===== src/rtl/rst_seq_ctrl.sv =====
// Reset sequencer for the 100BASE-T1 core (25 MHz domain): waits for PLL lock and the
// 33 MHz domain, then releases PHY, PCS and MAC resets in order with programmable delays.
module rst_seq_ctrl #(
   parameter logic [15:0] PHY_DLY   = 16'd250,
   parameter logic [15:0] PCS_DLY   = 16'd64,
   parameter logic [15:0] MAC_DLY   = 16'd32,
   parameter logic [15:0] SOFT_HOLD = 16'd16,
   parameter logic [15:0] LOCK_TO   = 16'd2500
) (
   input  logic sys_clk_25m,
   input  logic reset_n,
   input  logic pll_lock,
   input  logic rst_n_33m,
   input  logic soft_rst_req,
   output logic phy_rst_n,
   output logic pcs_rst_n,
   output logic mac_rst_n,
   output logic rst_busy,
   output logic rst_done,
   output logic soft_rst_ack,
   output logic lock_err
);

   typedef enum logic [2:0] {
      S_HOLD,
      S_WAIT_LOCK,
      S_PHY_WAIT,
      S_PCS_WAIT,
      S_MAC_WAIT,
      S_RUN,
      S_SOFT
   } state_t;

   localparam logic [15:0] PHY_LAST  = PHY_DLY - 16'd1;
   localparam logic [15:0] PCS_LAST  = PCS_DLY - 16'd1;
   localparam logic [15:0] MAC_LAST  = MAC_DLY - 16'd1;
   localparam logic [15:0] SOFT_LAST = SOFT_HOLD - 16'd1;
   localparam logic [15:0] LOCK_LAST = LOCK_TO - 16'd1;

   state_t      r_state;
   logic [15:0] r_cnt;
   logic        r_lock_meta, r_lock_s, r_r33_meta, r_r33_s;
   logic        r_phy_rst_n, r_pcs_rst_n, r_mac_rst_n;
   logic        r_rst_busy, r_rst_done, r_soft_rst_ack, r_lock_err;

   state_t      w_nxt;
   logic [15:0] w_cnt_nxt;
   logic        w_ok, w_ack_nxt, w_lock_err_nxt;
   logic        w_phy_nxt, w_pcs_nxt, w_mac_nxt;

   // Two-flop synchronisers for the asynchronous lock and 33 MHz reset status.
   always_ff @(posedge sys_clk_25m or negedge reset_n) begin
      if (!reset_n) begin
         r_lock_meta <= 1'b0;
         r_lock_s    <= 1'b0;
         r_r33_meta  <= 1'b0;
         r_r33_s     <= 1'b0;
      end else begin
         // NOTE: non-blocking assignments so each flop samples the previous stage's old value.
         r_lock_meta <= pll_lock;
         r_lock_s    <= r_lock_meta;
         r_r33_meta  <= rst_n_33m;
         r_r33_s     <= r_r33_meta;
      end
   end

   assign w_ok = r_lock_s & r_r33_s;

   always_comb begin
      // NOTE: every output of this block gets a default first, so no path can infer a latch.
      w_nxt          = r_state;
      w_cnt_nxt      = r_cnt + 16'd1;
      w_ack_nxt      = 1'b0;
      w_lock_err_nxt = r_lock_err;
      unique case (r_state)
         S_HOLD:      w_nxt = S_WAIT_LOCK;
         S_WAIT_LOCK: begin
            if (w_ok) begin
               w_nxt = S_PHY_WAIT;
            end else if (r_cnt == LOCK_LAST) begin
               w_lock_err_nxt = 1'b1;
               w_cnt_nxt      = 16'd0;
            end
         end
         S_PHY_WAIT:  if (!w_ok) w_nxt = S_HOLD; else if (r_cnt == PHY_LAST) w_nxt = S_PCS_WAIT;
         S_PCS_WAIT:  if (!w_ok) w_nxt = S_HOLD; else if (r_cnt == PCS_LAST) w_nxt = S_MAC_WAIT;
         S_MAC_WAIT:  if (!w_ok) w_nxt = S_HOLD; else if (r_cnt == MAC_LAST) w_nxt = S_RUN;
         S_RUN: begin
            w_cnt_nxt = r_cnt;
            if (!w_ok)             w_nxt = S_HOLD;
            else if (soft_rst_req) w_nxt = S_SOFT;
         end
         S_SOFT: begin
            if (!w_ok) begin
               w_nxt = S_HOLD;
            end else if (r_cnt == SOFT_LAST) begin
               w_nxt     = S_WAIT_LOCK;
               w_ack_nxt = 1'b1;
            end
         end
         default:     w_nxt = S_HOLD;
      endcase
      if (w_nxt != r_state) w_cnt_nxt = 16'd0;

      // Outputs are decoded from the next state so they register together with it.
      w_phy_nxt = (w_nxt == S_PCS_WAIT) || (w_nxt == S_MAC_WAIT) || (w_nxt == S_RUN);
      w_pcs_nxt = (w_nxt == S_MAC_WAIT) || (w_nxt == S_RUN);
      w_mac_nxt = (w_nxt == S_RUN);
   end

   always_ff @(posedge sys_clk_25m or negedge reset_n) begin
      if (!reset_n) begin
         r_state        <= S_HOLD;
         r_cnt          <= 16'd0;
         r_phy_rst_n    <= 1'b0;
         r_pcs_rst_n    <= 1'b0;
         r_mac_rst_n    <= 1'b0;
         r_rst_busy     <= 1'b1;
         r_rst_done     <= 1'b0;
         r_soft_rst_ack <= 1'b0;
         r_lock_err     <= 1'b0;
      end else begin
         r_state        <= w_nxt;
         r_cnt          <= w_cnt_nxt;
         r_phy_rst_n    <= w_phy_nxt;
         r_pcs_rst_n    <= w_pcs_nxt;
         r_mac_rst_n    <= w_mac_nxt;
         r_rst_busy     <= !w_mac_nxt;
         r_rst_done     <= w_mac_nxt;
         r_soft_rst_ack <= w_ack_nxt;
         r_lock_err     <= w_lock_err_nxt;
      end
   end

   assign phy_rst_n    = r_phy_rst_n;
   assign pcs_rst_n    = r_pcs_rst_n;
   assign mac_rst_n    = r_mac_rst_n;
   assign rst_busy     = r_rst_busy;
   assign rst_done     = r_rst_done;
   assign soft_rst_ack = r_soft_rst_ack;
   assign lock_err     = r_lock_err;

endmodule


===== config.mk =====
export PLATFORM = ihp-sg13g2
export DESIGN_NAME = rst_seq_ctrl
export DESIGN_NICKNAME = d
export VERILOG_FILES = /design/src/rtl/rst_seq_ctrl.sv
export SDC_FILE = /design/constraint.sdc
export NUM_CORES = 1
export LEC_CHECK = 0
export BUFFER_PORTS_ARGS = -buffer_cell sg13g2_buf_2
export CELL_PAD_IN_SITES_DETAIL_PLACEMENT = 1
export CELL_PAD_IN_SITES_GLOBAL_PLACEMENT = 2
export CORE_MARGIN = 20
export CORE_UTILIZATION = 44
export DETAILED_ROUTE_END_ITERATION = 10
export GPL_ROUTABILITY_DRIVEN = 0
export PLACE_DENSITY_LB_ADDON = 0.1
export SLEW_MARGIN = 10
export SYNTH_ARGS = -nofsm -noshare
export SYNTH_HDL_FRONTEND = slang
export SYNTH_SLANG_ARGS = --single-unit

===== constraint.sdc =====
create_clock -name sys_clk_25m -period 3.7 [get_ports sys_clk_25m]
set_input_delay 0.37 -clock sys_clk_25m [delete_from_list [all_inputs] [get_ports sys_clk_25m]]
set_output_delay 0.37 -clock sys_clk_25m [all_outputs]
set_load 0.01 [all_outputs]

# [Yosys cells after proc, flatten, opt, wreduce, memory -nomap -nowiden]
# Cells that the tools add are included.
[classes] n_addsub=1 eq_ne=16 mux=19 bitwise_logic=2 n_reduce_logical=6
[ops] cell="16-bit two-way mux" n=3
[ops] cell="3-bit two-way mux" n=11
[ops] cell="16-bit one-hot mux with 2 select lines" n=1
[ops] cell="3-bit one-hot mux with 7 select lines" n=1
[ops] cell="16-bit by 1-bit adder with 16-bit output, second input constant" n=1
[ops] cell="16-bit by 12-bit == test with 1-bit output, second input constant" n=1
[ops] cell="16-bit by 4-bit == test with 1-bit output, second input constant" n=1
[ops] cell="16-bit by 5-bit == test with 1-bit output, second input constant" n=1
[ops] cell="16-bit by 6-bit == test with 1-bit output, second input constant" n=1
[ops] cell="16-bit by 8-bit == test with 1-bit output, second input constant" n=1
[ops] cell="3-bit == test, second input constant" n=5
[ops] cell="3-bit by 2-bit == test with 1-bit output, second input constant" n=3
[ops] cell="3-bit by 1-bit == test with 1-bit output, second input constant" n=1
[ops] cell="3-bit zero test" n=1
[ops] cell="1-bit logical OR" n=3
[ops] cell="1-bit two-way mux" n=3
[ops] cell="3-bit != test" n=1
[ops] cell="3-bit AND reduction" n=1
[ops] cell="2-bit != test, second input constant" n=1
[ops] cell="1-bit bitwise AND" n=1
[ops] cell="1-bit zero test" n=1
[ops] cell="1-bit NOT" n=1
[totals] ff_bits=29 input_bits=5 out_inout_bits=7 wordCells=56

# [Logic depth before layout (Yosys ltp)]
# Gate-level depths: netlist of the first run.
[logic_depth] ltp_word=7 mapped_depth=8

# [Worst setup path before layout of the first run]
# OpenSTA, ideal clock, no wires.
[synth_timing] path_kind="register -> register" from="register r_cnt[10]" to="register r_cnt[10]" arrival_ps=1350 t_required_ps=3571 path_slack_ps=2221 path_stages_with_launch=8 synth_period_minus_slack_ps=1479 path_cell_list="dfrbpq_1 -> or4_1 -> or3_2 -> or4_1 -> nand4_1 -> xor2_1 -> buf_8 -> nor3_2"
[synth_between] elab_chain_cells=6
[synth_rtl] element="from (decl)" line_no="41" rtl="logic [15:0] r_cnt;"
[synth_rtl] element="from (signal assigned)" line_no="124" rtl="r_cnt <= w_cnt_nxt;"
[synth_rtl] element="16-bit by 4-bit == test with 1-bit output, or another cell as far along" line_no="96" rtl="end else if (r_cnt == SOFT_LAST) begin"
[synth_rtl] element="3-bit two-way mux, on equally long branches (2 in series)"
[synth_rtl] element="3-bit one-hot mux with 7 select lines (*)" line_no="75" rtl="unique case (r_state)"
[synth_rtl] element="named net w_nxt[0]" line_no="46" rtl="state_t w_nxt;"
[synth_rtl] element="3-bit != test (*)" line_no="103" rtl="if (w_nxt != r_state) w_cnt_nxt = 16'd0;"
[synth_rtl] element="2-bit != test (no source line) / 16-bit two-way mux (equally long branches)"
# Mark *: on every way through the listed nets, which the timed path passes. The rest lies on a longest branch.
# A chain may end at the register's enable or synchronous reset.

# [Worst setup path in the final report of the first run]
[layout_timing] from="register r_cnt[10]" to="register r_cnt[7]"
# The elaborated chain is that of the path after synthesis.

==> flow_summary_export.csv, run 1 <==
group,metric,value,unit
critical_path,worstPathRequired,3.77,ns
cts,clock_path_buffers,2,
finish,final_cell_area,0.00297,mm²
floorplanning,initial_core_util,45.9,%
timing,rsz0062_at_grt,"false",
critical_path,end_kind,"flop",
routing,drcViolationCount,0,
cts,cts_hold_buffers,0,
timing,drv_fanout,0,
cts,cts_setup_buffers,0,
pwr,power_density,221,mW/mm²
timing,slew_violations,0,
finish,nFillCells,402,
timing,fin_tns_setup,0,ns
yosys,synth.distinct_cells,26,
routing,post_drt_via_cell_ratio,6.50,
place,numPortBuffers,11,
timing,finClkSkew,0.00413,ns
critical_path,critPathKind,"reg -> reg",
floorplanning,die_area,0.0141,mm²
yosys,netlist_area,0.00272,mm²
place,placed_area,0.00282,mm²
grt,grt_pass1_vias,1274,
finish,area_growth,9.29,%
grt,overflow,0,
finish,layout_common_cells,"dfrbpq_1 (29), nand2_1 (15), buf_2 (11)",
yosys,yosys_warnings,1,
critical_path,path_max_fanout,8,
routing,avgRoutedWirePerCell,26.6,µm
cts,cts_buffers,9,
cts,cts_sinks,29,
cts,cts.clk_slew.worst_paths,0.04,ns
routing,drt-total-wl,4.71,mm
pwr,vdd_drop_max,1.54,mV
finish,mostFrequentLayoutCell,"dfrbpq_1",
routing,ant_nets,0,
routing,firstDrtPassIters,4,
pwr,p_leak,179,nW
min_path,hp-class,"reg -> reg",
timing,worst_slew_pin_slew,0.548,ns
timing,hold_viol,0,
grt,grt_pass1_wl,7.85,mm
cts,clock_latency,0.22,ns
floorplanning,die_height,119,µm
cts,cts_resized,0,
floorplanning,io_pins,12,
floorplanning,core,0.00591,mm²
cts,htreeDepth,3,
grt,track_usage,5.21,%
place,dp.final_hpwl,3.58,mm
floorplanning,taps,0,
yosys,seq_area_frac_synth,52.3,%
yosys,yosys_register_bits,29,
floorplanning,die_x,119,µm
cts,cts_tree,"built",
floorplanning,rows,20,
grt,antenna_found_initial,0,
routing,drtIter0Drc,45,
timing,fmax,520,MHz
critical_path,critPathLaunchType,"flop",
yosys,synthTopCellsByArea,"dfrbpq_1 (52%), nor3_2 (6.0%), xor2_1 (4.8%), xnor2_1 (4.3%), nand2_1 (4.0%)",
finish,nets,181,
routing,via_count,1151,
pwr,total_power,0.656,mW
yosys,synth_nets,156,
run_status,outcome,"completed",
job,maxCapViolCount,0,
yosys,synthCells,151,
finish,drive_above_1_share,17.5,%
finish,fin_util,50.2,%
grt,grt_max_degree,9,
cts,clock_tree.root_cell,"buf_4",
yosys,avgSynthCellArea,18.0,µm²
yosys,synth_top_area_share,52.3,%
timing,setup_viol,0,
timing,whs,0.197,ns
finish,diodes,0,
timing,period_share,52.0,%
timing,relSlewSlack,78.2,%
yosys,yosysTopAreaCell,"dfrbpq_1",
critical_path,critPathArrivalTime,1.99,ns
timing,period_needed,1.92,ns
cells in the mapped netlist (all sizes together):
cell type / count
dfrbpq: 29
nor3: 18
nand2: 15
xor2: 9
nor2: 8
nor4: 8
xnor2: 8
nand3: 7
or2: 7
nand4: 6
o21ai: 6
buf: 5
inv: 4
nand2b: 4
a21oi: 3
nor2b: 3
or4: 3
and2: 2
a21o: 1
and3: 1
and4: 1
mux2: 1
nand3b: 1
or3: 1
state kept, by name, summed over array words and instances, names as in the netlist:
name          cells
lock_err          1
pcs_rst_n         1
phy_rst_n         1
r_cnt            16
r_lock_meta       1
r_lock_s          1
r_r33_meta        1
r_r33_s           1
r_state           3
rst_busy          1
rst_done          1
soft_rst_ack      1
stage by stage:
stage | std cells | setup WS (ns)
6_report | 177 | 1.78
2_1_floorplan | 151 | 2.22
4_1_cts | 177 | 1.75
3_3_place_gp | 165 | 1.87
5_1_grt | 177 | 1.61
3_5_place_dp | 165 | 1.81
worst paths after layout:
kind,startpoint,endpoint,slack [ns],depth (start not counted)
setup / recovery,r_cnt[10],r_cnt[7],1.78,8
hold / removal,r_lock_meta,r_lock_s,0.20,0
setup reg to reg,r_cnt[10],r_cnt[7],1.78,8
hold reg to reg,r_lock_meta,r_lock_s,0.20,0
max in group asynchronous,reset_n,pcs_rst_n,2.85,3
min in group asynchronous,reset_n,r_cnt[6],0.33,1
power by group:
| group | total, mW | switching (mW) | internal, mW |
|---|---|---|---|
| registers | 0.445 | 0.00840 | 0.436 |
| logic | 0.0437 | 0.0277 | 0.0160 |
| clock network | 0.167 | 0.0763 | 0.0911 |
routing by layer:
metal	wire length, µm	GRT usage [%]
Metal2	2570	13.2
Metal3	2100	8.26
Metal4	43	0
Metal5	0	0
critical path, stage by stage, from the launching register on:
cell and delay [ns]:
dfrbpq_1 0.25, or4_1 0.25, or3_2 0.22, o21ai_1 0.12, nand4_1 0.18, xor2_1 0.15, buf_1 0.19, buf_1 0.22
nor4_1 0.18
cells by family (layout without fill, tap and decap cells):
logic type	Yosys count	in the layout	share of synthesized area [%]
and+or+nand+nor	85	85	31.7
DFF	29	29	52.3
xor gates and xnor gates	17	17	9.08
AOI/OAI and AO/OA	10	10	3.47
buffers and inverters	9	35	2.74
muxes	1	1	0.668
layout make-up:
cell class              instances  area (µm²)  share of cell area (%)
clock buffers                   9         131                    4.40
inverters                       4        21.8                   0.733
flip-flops and latches         29        1420                    47.9
clock inverters                 3        16.3                   0.550
multi-input cells             113        1220                    41.1
repair buffers                 19         158                    5.32
No activity file was read; power rests on OpenSTA's default activity.
==> run 2: changes to the inputs <==
CORE_UTILIZATION = 41   (was 44)
clock period = 1.85 ns   (was 3.7 ns; I/O delays follow)
==> run 2 against run 1 <==
  * First-iteration DRC count rose by 44%
  * Largest power group unchanged
  * Via count rose by 3.1%
  * Clock power is 100% higher
  * Non-clock buffer count rose by 4
  * Routed wire length is 3.9% higher
  * Sequential power increased by 100%
  * Critical path depth is 1 lower
  * Register-to-register slack lost 1.7 ns
  * Combinational power rose by 120%
==> flow_summary_export.csv, run 2 (same netlist as run 1, synthesis figures left out) <==
group,metric,value,unit
cts,htreeDepth,3,
finish,area_growth,11.0,%
critical_path,critPathKind,"reg -> reg",
cts,clock_latency,0.22,ns
routing,drt-metal2-wl,2.62,mm
grt,antenna_found_initial,0,
floorplanning,die_x,121,µm
grt,track_usage,5.14,%
finish,drive_above_1_share,18.8,%
grt,overflow,0,
finish,mostFrequentLayoutCell,"dfrbpq_1",
routing,wl_metal3,2.20,mm
grt,grt_pass1_vias,1278,
timing,setup_ws,0.119,ns
critical_path,end_kind,"flop",
routing,avgRoutedWirePerCell,27.1,µm
critical_path,critPathArrivalTime,1.79,ns
floorplanning,taps,0,
floorplanning,die_height,121,µm
pwr,intPower,1.09,mW
run_status,outcome,"completed",
floorplanning,initial_core_util,44.3,%
routing,top_layer_used,"Metal4",
timing,worst_slew_pin_slew,0.552,ns
timing,fin_tns_setup,0,ns
place,numPortBuffers,11,
grt,grt_max_degree,9,
critical_path,worstPathRequired,1.91,ns
place,dp.final_hpwl,3.75,mm
finish,layout_common_cells,"dfrbpq_1 (29), nand2_1 (15), buf_2 (12)",
finish,top_regs,"r_cnt (16), r_state (3)",
place,place_ws,0.173,ns
job,maxCapViolCount,0,
finish,fin_util,49.1,%
floorplanning,io_pins,12,
pwr,pwr-share-clk,25.4,%
timing,slew_violations,0,
finish,largest_reg_flops,16,
finish,nets,185,
cts,cts_hold_buffers,0,
routing,drcViolationCount,0,
finish,largest_register,"r_cnt",
cts,cts_setup_buffers,0,
pwr,power_density,439,mW/mm²
timing,finClkSkew,0.00490,ns
floorplanning,die_area,0.0147,mm²
finish,diodes,0,
pwr,pwr-share-comb,7.4,%
cts,cts.clk_slew.worst_paths,0.04,ns
cts,cts_buffers,9,
timing,setup_viol,0,
routing,drtIter0Drc,65,
floorplanning,core,0.00613,mm²
pwr,vdd_drop_max,2.07,mV
timing,period_share,93.6,%
grt,grt_pass1_wl,8.04,mm
timing,drv_fanout,0,
min_path,hp-class,"in -> reg",
cts,clock_path_buffers,2,
timing,period_needed,1.73,ns
routing,ant_nets,0,
routing,drt-total-wl,4.90,mm
pwr,seqPwrFrac,67.2,%
routing,metal4WireLength,75,µm
cts,cts_tree,"built",
critical_path,path_max_fanout,7,
timing,rsz0062_at_grt,"false",
routing,firstDrtPassIters,4,
cts,cts_sinks,29,
timing,relSlewSlack,78.0,%
pwr,p_sw_share,17.4,%
timing,fmax,578,MHz
cts,cts_resized,0,
pwr,p_switching,0.230,mW
critical_path,critPathLaunchType,"flop",
routing,post_drt_via_cell_ratio,6.56,
timing,hold_viol,0,
pwr,p_leak,192,nW
pwr,total_power,1.32,mW
routing,via_count,1187,
floorplanning,rows,20,
cts,clock_tree.root_cell,"buf_4",
-- run 2: cell count changes in the layout (fill, tap and decap cells not counted) --
| cell | previous run | this run |
|---|---|---|
| buf_1 | 8 | 9 |
| buf_2 | 11 | 12 |
| buf_4 | 9 | 11 |
-- run 2: layout make-up --
cell class | instances | area [µm²]
repair buffers | 23 | 203
inverters | 4 | 21.8
fillers | 409 | 3120
clock inverters | 3 | 16.3
multi-input cells | 113 | 1220
flip-flops and latches | 29 | 1420
clock buffers | 9 | 131
-- run 2: stage by stage --
| step | instance area (µm²) | hold slack (ns) | std cells |
|---|---|---|---|
| floorplan | 2720 | 0.184 | 151 |
| global placement | 2870 | 0.184 | 169 |
| detailed placement | 2870 | 0.186 | 169 |
| CTS | 3010 | 0.0421 | 181 |
| global route | 3010 | 0.0288 | 181 |
| finish | 3010 | 0.0500 | 181 |
-- run 2: final timing paths --
kind / slack, ns / cells past startpoint / startpoint / end
setup / recovery: 0.12 / 7 / r_cnt[10] / r_cnt[6]
hold / removal: 0.05 / 1 / rst_n_33m / r_r33_meta
setup reg to reg: 0.12 / 7 / r_cnt[10] / r_cnt[6]
hold reg to reg: 0.19 / 0 / r_lock_meta / r_lock_s
max in group asynchronous: 1.22 / 3 / reset_n / soft_rst_ack
min in group asynchronous: 0.19 / 1 / reset_n / lock_err
-- run 2: layer usage --
metal	up-vias	GRT usage, %
Metal5	-	0
Metal4	0	0
Metal3	13	8.08
Metal2	561	13.1
Metal1	613	-
-- run 2: critical path, stage by stage, from the launching register on --
cell      delay (ns)
dfrbpq_1        0.23
or4_1           0.25
or3_2           0.22
o21ai_1         0.15
nand4_1         0.22
xor2_1          0.17
buf_2           0.14
nor4_1          0.19
-- run 2: power groups by stage --
stage | logic, mW | registers [mW] | clock network, mW
global placement | 0.0963 | 0.897 | 0
global route | 0.110 | 0.891 | 0.373
detailed placement | 0.0986 | 0.898 | 0
CTS | 0.0992 | 0.889 | 0.345
finish | 0.0979 | 0.889 | 0.337
floorplan | 0.0693 | 0.893 | 0
==> run 3: changes to the inputs <==
CELL_PAD_IN_SITES_DETAIL_PLACEMENT = 0   (was 1)
==> run 3 against run 2 <==
  * Cell count unchanged
  * Hold slack better by 0.0053 ns
  * Critical endpoint is now r_cnt[9]
  * Combinational power down 1%
  * Maximum frequency up 4.7%
  * Non-clock buffer count unchanged
==> flow_summary_export.csv, run 3 (same netlist as run 1, synthesis figures left out) <==
group,metric,value,unit
pwr,p_leak,204,nW
place,numPortBuffers,11,
floorplanning,die_height,121,µm
grt,grtUsagemetal2,10.9,%
floorplanning,die_area,0.0147,mm²
routing,avgRoutedWirePerCell,24.3,µm
cts,clock_path_buffers,2,
critical_path,crit_chain,"or4_1 > or3_2 > o21ai_1 > nand4_1 > xor2_1 > buf_2 > buf_4 > nor3_2",
timing,slew_violations,0,
finish,nets,185,
critical_path,critPathArrivalTime,1.74,ns
grt,grt_pass1_vias,1171,
finish,drive_above_1_share,18.8,%
finish,seq_area,0.00142,mm²
critical_path,critPathLaunchType,"flop",
routing,via_count,1159,
grt,grt_max_degree,9,
cts,cts_hold_buffers,0,
timing,fmax,605,MHz
routing,drcViolationCount,0,
cts,cts.clk_slew.worst_paths,0.03,ns
critical_path,slowest_stage,"or4_1",
finish,layout_common_cells,"dfrbpq_1 (29), nand2_1 (15), buf_2 (12)",
timing,setup_viol,0,
critical_path,end_kind,"flop",
timing,relSlewSlack,78.5,%
timing,finClkSkew,0.00507,ns
finish,nFillCells,372,
critical_path,r2r_slack,0.20,ns
floorplanning,core,0.00613,mm²
cts,cts_tree,"built",
timing,rsz0062_at_grt,"false",
critical_path,cpPeakStageDelay,0.24,ns
finish,largest_reg_flops,16,
cts,htreeDepth,3,
grt,antenna_found_initial,0,
job,maxCapViolCount,0,
critical_path,critical_path.top_delay_family,"simple AND/OR/NAND/NOR gates",
pwr,vdd_drop_max,4.22,mV
pwr,power_density,438,mW/mm²
critical_path,worstPathRequired,1.94,ns
run_status,outcome,"completed",
cts,cts_setup_buffers,0,
cts,cts_sinks,29,
critical_path,crit_buf_inv,2,
critical_path,critPathKind,"reg -> reg",
finish,multi_input_area,0.00122,mm²
cts,clock_tree.root_cell,"buf_4",
timing,fin_tns_setup,0,ns
floorplanning,taps,0,
place,dp.final_hpwl,3.32,mm
floorplanning,rows,20,
min_path,hp-class,"in -> reg",
finish,top_regs,"r_cnt (16), r_state (3)",
critical_path,path_max_fanout,7,
grt,grt_pass1_wl,7.16,mm
grt,grt.busiest_layer,"Metal2",
cts,clock_latency,0.22,ns
grt,grt.metal3_usage,7.88,%
timing,period_needed,1.65,ns
cts,cts_buffers,9,
grt,grt_use_metal4,0,%
finish,mostFrequentLayoutCell,"dfrbpq_1",
routing,ant_nets,0,
timing,drv_fanout,0,
finish,diodes,0,
timing,period_share,89.4,%
routing,firstDrtPassIters,4,
floorplanning,io_pins,12,
cts,cts_resized,0,
floorplanning,initial_core_util,44.3,%
finish,largest_register,"r_cnt",
grt,track_usage,4.61,%
timing,hold_viol,0,
floorplanning,die_x,121,µm
timing,worst_slew_pin_slew,0.540,ns
timing,whs,0.0553,ns
routing,drt-total-wl,4.41,mm
routing,post_drt_via_cell_ratio,6.40,
finish,area_growth,11.0,%
grt,overflow,0,
routing,drtIter0Drc,76,
-- run 3: worst paths after layout --
path | start | end | depth (start not counted)
max in group asynchronous | reset_n | rst_busy | 3
setup reg to reg | r_cnt[10] | r_cnt[9] | 8
min in group asynchronous | reset_n | r_cnt[5] | 1
hold / removal | rst_n_33m | r_r33_meta | 1
setup / recovery | r_cnt[10] | r_cnt[9] | 8
hold reg to reg | r_lock_meta | r_lock_s | 0
-- run 3: metrics by stage --
stage	util (%)	instance area [µm²]	cells	total power [mW]	worst slack, ns
2_1_floorplan	-	2720	151	0.963	0.371
3_3_place_gp	46.7	2870	169	0.994	0.222
3_5_place_dp	46.7	2870	169	0.995	0.184
4_1_cts	49.1	3010	181	1.33	0.177
5_1_grt	49.1	3010	181	1.37	0.0234
6_report	49.1	3010	181	1.32	0.196
-- run 3: metal layers --
| layer | share of wire [%] | wire, µm | vias to the layer above |
|---|---|---|---|
| Metal1 | - | - | 610 |
| Metal2 | 50 | 2220 | 528 |
| Metal3 | 48 | 2090 | 21 |
| Metal4 | 2.1 | 91 | 0 |
| Metal5 | 0 | 0 | - |
-- run 3: worst reg2reg max path, stage by stage (launching register included) --
cell      delay (ns)
dfrbpq_1        0.23
or4_1           0.24
or3_2           0.22
o21ai_1         0.14
nand4_1         0.20
xor2_1          0.17
buf_2           0.13
buf_4           0.10
nor3_2          0.09
-- run 3: cell type report --
cell class / count / share of cell area (%)
inverters: 4 / 0.722
repair buffers: 23 / 6.74
flip-flops and latches: 29 / 47.1
multi-input cells: 113 / 40.5
clock inverters: 3 / 0.542
clock buffers: 9 / 4.33
-- run 3: power breakdown --
part / total (mW) / switching (mW) / internal [mW]
Sequential: 0.889 / 0.0166 / 0.872
Combinational: 0.0966 / 0.0576 / 0.0390
Clock: 0.333 / 0.151 / 0.182
